**src/rtl/ifetch_unit.sv**
```systemverilog
// ifetch_unit: single-outstanding instruction fetch stage.
// Fetches the word at pc and holds it for decode until the downstream stage
// accepts it. On acceptance it computes the next pc from the redirect inputs.
// Optional build macro IFETCH_TIMEOUT_EN adds an ack-wait watchdog that raises
// a sticky fetch_err and reissues the fetch after a one-cycle request gap.
module ifetch_unit #(
    parameter logic [31:0] RESET_PC    = 32'h0000_0000,
    parameter logic [3:0]  TIMEOUT_CYC = 4'd15
) (
    input  logic        clk,
    input  logic        rst,
    output logic        imem_req,
    output logic [31:0] imem_addr,
    input  logic [31:0] imem_rdata,
    input  logic        imem_ack,
    input  logic        stall,
    input  logic        branch,
    input  logic        zero,
    input  logic        jump,
    input  logic        jump_reg,
    input  logic [31:0] rs_data,
    output logic [31:0] instr,
    output logic [5:0]  opcode,
    output logic        instr_valid,
    output logic [31:0] pc,
    output logic [31:0] pc_plus4,
    output logic [15:0] retired,
    output logic        halted,
    output logic        fetch_err
);

    typedef enum logic [1:0] {
        ST_REQ,
        ST_VALID,
        ST_HALT
    } state_t;

    localparam logic [5:0] OPC_HALT = 6'b111111;

    state_t      state_q, state_d;
    logic [31:0] pc_q, pc_d;
    logic [31:0] instr_q, instr_d;
    logic [15:0] retired_q, retired_d;
    logic [31:0] next_pc;
    logic        req_gap;

    assign pc_plus4    = pc_q + 32'd4;
    assign pc          = pc_q;
    assign instr       = instr_q;
    assign opcode      = instr_q[31:26];
    assign retired     = retired_q;
    assign imem_addr   = pc_q;
    assign instr_valid = (state_q == ST_VALID);
    assign halted      = (state_q == ST_HALT);
    // The request is masked during reset so an in-flight fetch is abandoned.
    assign imem_req    = (state_q == ST_REQ) && !rst && !req_gap;

    // Redirect target for the held instruction: register jump, then absolute jump, then taken branch.
    always_comb begin
        next_pc = pc_plus4;
        if (jump_reg) begin
            next_pc = {rs_data[31:2], 2'b00};
        end else if (jump) begin
            next_pc = {pc_plus4[31:28], instr_q[25:0], 2'b00};
        end else if (branch && zero) begin
            next_pc = pc_plus4 + {{14{instr_q[15]}}, instr_q[15:0], 2'b00};
        end
    end

    // Fetch FSM next-state logic: capture on ack, release on no-stall, park on halt opcode.
    always_comb begin
        state_d   = state_q;
        pc_d      = pc_q;
        instr_d   = instr_q;
        retired_d = retired_q;
        unique case (state_q)
            ST_REQ: begin
                if (imem_ack && !req_gap) begin
                    instr_d = imem_rdata;
                    state_d = ST_VALID;
                end
            end
            ST_VALID: begin
                if (!stall) begin
                    retired_d = retired_q + 16'd1;
                    if (instr_q[31:26] == OPC_HALT) begin
                        state_d = ST_HALT;
                    end else begin
                        pc_d    = next_pc;
                        state_d = ST_REQ;
                    end
                end
            end
            ST_HALT: begin
                state_d = ST_HALT;
            end
            default: begin
                state_d = ST_REQ;
            end
        endcase
    end

    // Fetch state registers with synchronous reset; reset overrides a same-cycle ack.
    always_ff @(posedge clk) begin
        if (rst) begin
            state_q   <= ST_REQ;
            pc_q      <= RESET_PC;
            instr_q   <= 32'd0;
            retired_q <= 16'd0;
        end else begin
            state_q   <= state_d;
            pc_q      <= pc_d;
            instr_q   <= instr_d;
            retired_q <= retired_d;
        end
    end

`ifdef IFETCH_TIMEOUT_EN
    logic [3:0] wait_cnt_q, wait_cnt_d;
    logic       gap_q, gap_d;
    logic       fetch_err_q, fetch_err_d;

    assign req_gap   = gap_q;
    assign fetch_err = fetch_err_q;

    // Watchdog: count unacknowledged request cycles; on expiry flag the error and drop the request for one cycle.
    always_comb begin
        wait_cnt_d  = 4'd0;
        gap_d       = 1'b0;
        fetch_err_d = fetch_err_q;
        if ((state_q == ST_REQ) && !gap_q && !imem_ack) begin
            if ((wait_cnt_q + 4'd1) == TIMEOUT_CYC) begin
                gap_d       = 1'b1;
                fetch_err_d = 1'b1;
            end else begin
                wait_cnt_d = wait_cnt_q + 4'd1;
            end
        end
    end

    // Watchdog registers; fetch_err stays set until reset.
    always_ff @(posedge clk) begin
        if (rst) begin
            wait_cnt_q  <= 4'd0;
            gap_q       <= 1'b0;
            fetch_err_q <= 1'b0;
        end else begin
            wait_cnt_q  <= wait_cnt_d;
            gap_q       <= gap_d;
            fetch_err_q <= fetch_err_d;
        end
    end
`else
    logic unused_ok;

    assign req_gap   = 1'b0;
    assign fetch_err = 1'b0;
    assign unused_ok = ^{TIMEOUT_CYC, rs_data[1:0]};
`endif

endmodule
```
**config.mk**
```make
export PLATFORM = ihp-sg13g2
export DESIGN_NAME = ifetch_unit
export DESIGN_NICKNAME = d
export VERILOG_FILES = /design/src/rtl/ifetch_unit.sv
export SDC_FILE = /design/constraint.sdc
export NUM_CORES = 1
export LEC_CHECK = 0
export BUFFER_PORTS_ARGS = -buffer_cell sg13g2_buf_2
export CAP_MARGIN = 20
export CORE_MARGIN = 35
export CORE_UTILIZATION = 30
export DETAILED_ROUTE_END_ITERATION = 8
export PLACE_DENSITY = 0.51
export SLEW_MARGIN = 20
export SYNTH_ARGS = -nofsm -noshare
export SYNTH_HDL_FRONTEND = slang
export SYNTH_SLANG_ARGS = --single-unit
```
**constraint.sdc**
```tcl
create_clock -name clk -period 6.25 [get_ports clk]
set_input_delay 0.9375 -clock clk [delete_from_list [all_inputs] [get_ports clk]]
set_output_delay 0.9375 -clock clk [all_outputs]
set_load 0.1 [all_outputs]
```
; ---- After elaboration in Yosys (flattened, before gate mapping)
; Cells that the tools add are included.
[totals]
out_inout_bits = 154
regBits = 82
input_bits = 72
word_cells = 29
[op_classes]
n_addsub = 3
eq_ne = 5
bitwise = 2
reduce_logical = 8
n_mux = 7
[op_table]
columns = operator, n
row1 = two-way mux 32 bit, 3
row2 = "adder 32 x 3 -> 32 bit, second input constant", 1
row3 = adder 32 bit, 1
row4 = "adder 16 x 1 -> 16 bit, second input constant", 1
row5 = "== test 6 bit, second input constant", 1
row6 = two-way mux 2 bit, 3
row7 = one-hot mux 2 bit (3 select lines), 1
row8 = AND reduction 2 bit, 3
row9 = "!= test 2 bit, second input constant", 2
row10 = AND reduction 3 bit, 1
row11 = "== test 2 x 1 -> 1 bit, second input constant", 1
row12 = "== test 2 bit, second input constant", 1
row13 = logical AND 1 bit, 2
row14 = logical NOT 2 bit, 1
row15 = NOT 1 bit, 2
row16 = logical NOT 1 bit, 1

; ---- Logic depth before layout (Yosys ltp)
; Gate-level depths: netlist of run 1.
[depth]
ltp_word = 5
ltp_mapped = 20

; ---- Worst setup path before layout of run 1
; No wires, ideal clock.
[synth_path]
path_kind = reg-to-output
from = register pc_q[4] (netlist: imem_addr[4])
to = output pc_plus4[31]
path_stages_with_launch = 14
arrival_time_ns = 2.910
path_slack_ns = 2.403
cell_sequence = dfrbpq_1 > buf_4 > nand3_1 > buf_4 > nor3_2 > buf_8 > nand4_1 > nor4_2 > nor2b_2 > nor2b_1 > and3_1 > buf_2 > nand2_1 > xnor2_1
[synth_between]
elab_chain_cells = 1
[synth_lines]
columns = element, line_no
row1 = from (decl), 41  ; logic [31:0] pc_q, pc_d;
row2 = from (signal assigned), 112  ; pc_q <= pc_d;
row3 = adder 32 x 3 -> 32 bit, 47  ; assign pc_plus4 = pc_q + 32'd4;
row4 = to (decl), 26  ; output logic [31:0] pc_plus4,
; No other way between the ends.

; ---- Worst setup path in the final report of run 1
[layout_path]
from = register pc_q[2] (netlist: imem_addr[2])
to = output pc_plus4[29]
; Same word-level chain as after synthesis.

==> run metrics, run 1 <==
Clk Latency, worst-skew pair ~0.3 ns; Core Area approximately 0.043 mm2; number of max-cap violations 0; Most used DFF post-synth dfrbpq_1; Setup crit start imem_addr[2]; Final period util 66.2%; Startpoint Class register; # setup viols final 0; RSZ-0062 raised after global routing no; Port Buf Inserts about 220; crit-path leading delay family simple AND/OR/NAND/NOR gates; FF-to-FF path depth 14; total of fill cells in the finished design roughly 2,900; Unique masters post-synth 36; CTS resizes 0; Worst path slowest cell nand4_1; maximum level of the CTS H-tree 4; most frequent CP cell nand4_1; Slew headroom between 70% and 80%; Longest Clk Path Bufs 2; peak supply drop between 1.5 and 2 mV; Worst R2R Start imem_addr[2]; root buffer cell buf_8; drc violations 0; CTS buffer count 17; hold crit path type register to register; vias in the first global route between 8,000 and 9,000; initial antenna violation count 0; worst path bufs/invs 2; largest net degree at the start of global routing 17; status complete, but fails checks; Mapped Cells between 1,000 and 1,500; max-fanout violation count 1; FMAX ~240 MHz; Pre-Repair DR Iteration Count 4; DPL Wire Length about 36,000 um; synth top area cells dfrbpq_1 (30%), nand2_1 (8.1%), a21oi_1 (7.1%); Die Span X 279 um; Post-CTS Setup Bufs 0; Worst Setup End Kind primary output; GRT Total Usage 7.22%; Placement Setup Slack approximately 2.4 ns; Synth area leader dfrbpq_1; Taps Inserted 0; syn_area_per_cell 12.3 um2; R2R setup slack roughly 2.6 ns; static leakage about 1.7 uW; Final Critical Period between 4 and 5 ns; # hold bufs at CTS 0; via/cell ratio 5.94; sequential fraction of the synthesis area between 20% and 30%; TritonCTS clock tree built; failing checks fanout limit; Synth Register Bits 80; Synthesis Warnings 1; final wirelength 43,100 um; Final Cell Area between 0.015 and 0.02 mm2; Rows between 50 and 60; Die Y 279 um; WS Path Type register to primary output; clock skew between 0.003 and 0.004 ns; area of the multi-input gates 0.00770 mm2; Critical Path Sink pc_plus4[29]; PnR worst setup slack around 2.1 ns; total number of vias approximately 8,000; grt total ovfl 0; Final ANT Viol Nets 0; Layout Nets roughly 1,400; worst path arrival time around 3.2 ns; share of post-route cells with drive strength above 1 18.3%; RD Place Congestion around 0.56; Worst path depth 10; pwr/cell area 104 mW/mm2; diode count 0; final hold violation count 0; WL per Instance roughly 33 um; placed cell areas 0.0151 mm2; Register Area between 0.003 and 0.004 mm2; critical path cell sequence buf_1 -> and3_1 -> nand4_1 -> nor4_2 -> nand4_1 -> nor4_2 -> and4_1 -> nand4_1 -> xnor2_1 -> buf_2; Reg-to-Reg End imem_addr[21]; post-synth top area share 30.0%; IO Pins ~230; worst slew pin tran 0.620 ns; Synth-to-Final Area Change 21.5%; Final TNS setup 0 ns; first-pass GRT wire length ~62,000 um; full die area slightly below 0.08 mm2; crit-path max cell delay 0.40 ns; CP Max Fanout 7; max-slew violations 0; Critical Path RT 5.31 ns; starting density of the core between 30 and 40%; Sink Count 80; Iter 0 DRT Violations 360; Synth Cell Area roughly 0.013 mm2; CTS clock-pin slew for the worst setup and hold paths ~0.030 ns
synth_stat cells (all sizes together), types with 4 or more instances:
cell	number
buf	148
nand2	145
nor2	107
a21oi	102
dfrbpq	80
o21ai	79
inv	44
nor3	41
xnor2	38
nand3	35
a221oi	23
a22oi	23
nand4	23
mux2	19
nand2b	19
nor4	19
a21o	18
xor2	18
and2	17
nor2b	16
and3	12
and4	8
or2	8
or3	8
or4	4
cells in the final DEF, fill, tap and decap left out, drive strengths merged, types with 7 or more instances in the layout:
cell and count:
and3 12, a22oi 23, tielo 7, dfrbpq 80
and2 17, nor2 107, xnor2 38, xor2 18
a21o 18, or3 8, nor4 19, nand2 145
a221oi 23, a21oi 102, or2 8, buf 328
nor3 41, mux2 19, o21ai 79, and4 8
nand4 23, inv 44, nor2b 16, nand3 35
tiehi 80, nand2b 19
kinds of logic (layout without fill, tap and decap cells):
group | Yosys count | count (layout) | share of synthesized area (%)
mux | 20 | 20 | 2.93
compound gates | 245 | 245 | 18.8
buf+inv | 192 | 372 | 11.0
xor+xnor | 56 | 56 | 6.22
other cells | 2 | 87 | 0.111
simple gates | 464 | 464 | 31.0
flops | 80 | 80 | 30.0
worst min-delay path by stage:
stage,startpoint,endpoint,slack [ns],cells past startpoint
2_1_floorplan,state_q[0],instr[0],0.50,5
3_3_place_gp,instr[18],instr[18],0.30,2
3_5_place_dp,instr[18],instr[18],0.31,2
4_1_cts,instr[18],instr[18],0.32,2
5_1_grt,instr[18],instr[18],0.34,2
6_report,instr[18],instr[18],0.31,2
per-stage QoR:
step	hold WS (ns)	util (%)	std cells	power [uW]
after global placement	0.301	35.6	1307	1090
after CTS	0.316	37.4	1324	1660
final	0.311	37.4	1324	1650
after global routing	0.338	37.4	1324	1710
after floorplan	0.498	-	1144	999
after detailed placement	0.307	35.6	1307	1090
worst reg2reg max path: cells and delay by family (launching register included):
family,cells,stage delay [ns]
buffers and inverters,2,0.38
XOR/XNOR,1,0.12
AO/OA/AOI/OAI,6,1.23
multiplexers,1,0.28
AND/OR/NAND/NOR,4,1.28
flip-flops,1,0.25
final cells by class:
| class | count | share of cell area, % |
|---|---|---|
| inverters | 44 | 1.51 |
| tie cells | 87 | 3.97 |
| repair buffers | 311 | 16.7 |
| clock buffers | 17 | 4.72 |
| flip-flops and latches | 80 | 24.7 |
| multi-input cells | 785 | 48.5 |
registers in the layout (all words and copies together) (netlist names):
register,count
retired,16
state_q,2
instr,32
imem_addr,30
per-layer routing:
layer	part of all wire (%)	wire, um	global-route usage, %	up-vias
Metal5	0.028	12	0	-
Metal4	2.5	1060	0	2
Metal3	49	21100	12.7	173
Metal2	48	20900	16.5	3608
Metal1	-	-	-	4076
power by group:
part	total [uW]	internal, uW	switching, uW
Combinational	344	79.6	265
Clock	570	383	186
Sequential	736	719	16.8
Total	1650	1180	467
Note: power is estimated with default switching activity, not from simulation.
==> run 2: changes to the inputs <==
--- a/config.mk
+++ b/config.mk
@@ -10,7 +10,7 @@
 export CORE_MARGIN = 35
 export CORE_UTILIZATION = 30
 export DETAILED_ROUTE_END_ITERATION = 8
-export PLACE_DENSITY = 0.51
+export PLACE_DENSITY = 0.52
 export SLEW_MARGIN = 20
 export SYNTH_ARGS = -nofsm -noshare
 export SYNTH_HDL_FRONTEND = slang
==> constraint.sdc (replaced) <==
create_clock -name clk -period 3.46 [get_ports clk]
set_input_delay 0.519 -clock clk [delete_from_list [all_inputs] [get_ports clk]]
set_output_delay 0.519 -clock clk [all_outputs]
set_load 0.1 [all_outputs]
==> run 2 against run 1 <==
  * The flow still finishes with violations (fanout limit)
  * Utilization grew 0.79 points
  * Non-clock buffer count grew 19
  * Cell count grew 2.6%
  * Global-route usage is essentially flat
  * Sequential cell count is the same
  * Critical path depth is the same
  * Clock power grew 91%
  * Die area is the same
  * Worst hold slack lost 0.00056 ns
  * Sequential share of layout area shrank 0.44 points
  * Total power grew 85%
  * Clock skew grew 0.019 ns
  * Critical endpoint unchanged
  * Largest cell class unchanged
==> run metrics, run 2 (same netlist as run 1, synthesis figures left out) <==
status complete, but fails checks; failing checks fanout limit; number of max-cap violations 0 (unchanged); grt total ovfl 0 (unchanged); CTS resizes 0 (unchanged); Longest Clk Path Bufs 2 (unchanged); CTS buffer count 17 (unchanged); first-pass GRT wire length 62,600 um (+0.98%); WS Path Type register to primary output; Register Area 0.00393 mm2 (+0.28%); max-fanout violation count 1 (unchanged); Worst path slowest cell nand4_1; Slew headroom 85.3% (+10 points); switching share of power 28.2% (-0.092 points); root buffer cell buf_8; maximum level of the CTS H-tree 4 (unchanged); commonest non-fill, non-tap cells in the layout buf_2 (216), nand2_1 (145), buf_1 (127); share of post-route cells with drive strength above 1 18.4% (+0.13 points); Sink Count 80 (unchanged); # setup viols final 0 (unchanged); CTS clock-pin slew for the worst setup and hold paths 0.03 ns (about the same); peak supply drop 2.31 mV (+42%); Final period util around 93%; pwr/cell area 188 mW/mm2 (+81%); RD Place Congestion 0.558 (-0.27%); clock skew 0.0229 ns (+0.0189 ns); WL per Instance 32.2 um (-1.3%); CP Max Fanout 6 (-1); GRT Total Usage 7.26% (+0.047 points); Reg power frac 43.7% (-0.9 points); Core Area 0.0425 mm2 (unchanged); Pre-Repair DR Iteration Count 4 (unchanged); PnR worst setup slack 0.259 ns (-1.86 ns); via/cell ratio 5.85 (-1.4%); Final TNS setup 0 ns (unchanged); FF-to-FF path depth 16 (+2); Final Cell Area 0.0162 mm2 (+2.1%); internal power 2190 uW (+85%); critical path cell sequence and3_1 -> nand4_1 -> nor4_2 -> buf_2 -> nand4_1 -> nor4_2 -> and4_1 -> nand4_1 -> xnor2_1 -> buf_16; worst path bufs/invs 2 (unchanged); IO Pins 226 (unchanged); final hold violation count 0 (unchanged); dpl cells 1,321 (+1.1%); Worst R2R Start imem_addr[3]; hold crit path type register to register; crit-path leading delay family simple AND/OR/NAND/NOR gates; hold depth 2 (unchanged); area of the multi-input gates 0.00770 mm2 (unchanged); Clk Latency, worst-skew pair 0.31 ns (about the same); Final ANT Viol Nets 0 (unchanged); commonest non-fill, non-tap cell in the layout buf_2; starting density of the core 30.7% (unchanged); Fin Hold WS 0.310 ns (-0.000559 ns); worst slew pin tran 0.369 ns (-0.252 ns); largest net degree at the start of global routing 17 (unchanged); placed cell areas 0.0153 mm2 (+1.2%); static leakage 1.69 uW (-0.67%); Switch Pwr 861 uW (+84%); vias in the first global route 8,181 (+1.4%); RSZ-0062 raised after global routing no; final wirelength 43,700 um (+1.2%); combinational power share 20.5% (-0.4 points); crit-path max cell delay 0.29 ns (-0.11 ns); drc violations 0 (unchanged); worst path arrival time 2.68 ns (-0.52 ns); Worst path depth 10 (unchanged); initial antenna violation count 0 (unchanged); max reg flops 32 (unchanged); Layout Nets 1,417 (+1.4%); Taps Inserted 0 (unchanged); Clk pwr share 35.9% (+1.4 points); total number of vias 7,948 (+1.1%); Worst Setup End Kind primary output; Die Span X 279 um (unchanged); fin cells 1,358 (+2.6%); full die area 0.0777 mm2 (unchanged); TritonCTS clock tree built; FMAX between 300 and 400 MHz; Port Buf Inserts 216 (unchanged); Startpoint Class register; Hold Crit Start instr[24]; DPL Wire Length 36,500 um (+0.49%); Die Y 279 um (unchanged); total of fill cells in the finished design 2,894 (-1.4%); Critical Path RT 2.94 ns (-2.37 ns); Final Critical Period 3.20 ns; Iter 0 DRT Violations 414 (+15%); max-slew violations 0 (unchanged); Rows 54 (unchanged); most frequent CP cell nand4_1; diode count 0 (unchanged); Setup crit start imem_addr[3]; Synth-to-Final Area Change 24.1%; Placement Setup Slack 0.498 ns (-1.94 ns)
-- run 2: per-layer routing --
| metal | routed length, um | global-route usage (%) | share of wire (%) | vias up |
|---|---|---|---|---|
| Metal4 | 908 | 0 | 2.1 | 2 |
| Metal5 | 5 | 0 | 0.011 | - |
| Metal1 | - | - | - | 4132 |
| Metal3 | 21300 | 12.8 | 49 | 131 |
| Metal2 | 21400 | 16.5 | 49 | 3683 |
-- run 2: power groups by stage --
| stage | sequential [uW] | combinational, uW | clock [uW] |
|---|---|---|---|
| after CTS | 1330 | 627 | 1120 |
| after global placement | 1340 | 624 | 0 |
| final | 1330 | 625 | 1090 |
| after floorplan | 1450 | 357 | 0 |
| after detailed placement | 1340 | 626 | 0 |
| after global routing | 1340 | 668 | 1170 |
-- run 2: tightest hold or removal path, delay by kind of cell, from the launching register on --
family / cells / cell delay [ns]
AO/OA/AOI/OAI: 1 / 0.05
flip-flops: 1 / 0.18
AND/OR/NAND/NOR: 1 / 0.04
-- run 2: path summary, 6_finish.rpt --
kind              slack, ns             to
hold / removal         0.31      instr[24]
setup / recovery       0.26   pc_plus4[29]
setup reg to reg       0.48  imem_addr[29]
hold reg to reg        0.31      instr[24]
-- run 2: repair_timing --
action | 4_1_cts | 5_1_grt
setup endpoints to repair | 0 | 2
endpoints found under the hold margin | 0 | 0
setup buffers | 0 | 5
hold buffers | 0 | 0
-- run 2: through the flow --
stage	total power, uW	utilization [%]
after global routing	3170	38.1
after global placement	1970	36.0
after CTS	3080	38.1
final	3050	38.1
after detailed placement	1970	36.0
after floorplan	1810	-
-- run 2: final cells by class --
class                           count  share of cell area, %
Multi-Input combinational cell    785                   47.5
Sequential cell                    80                   24.2
Timing Repair Buffer              330                   17.7
Clock buffer                       32                   5.29
Tie cell                           87                   3.89
Inverter                           44                   1.48
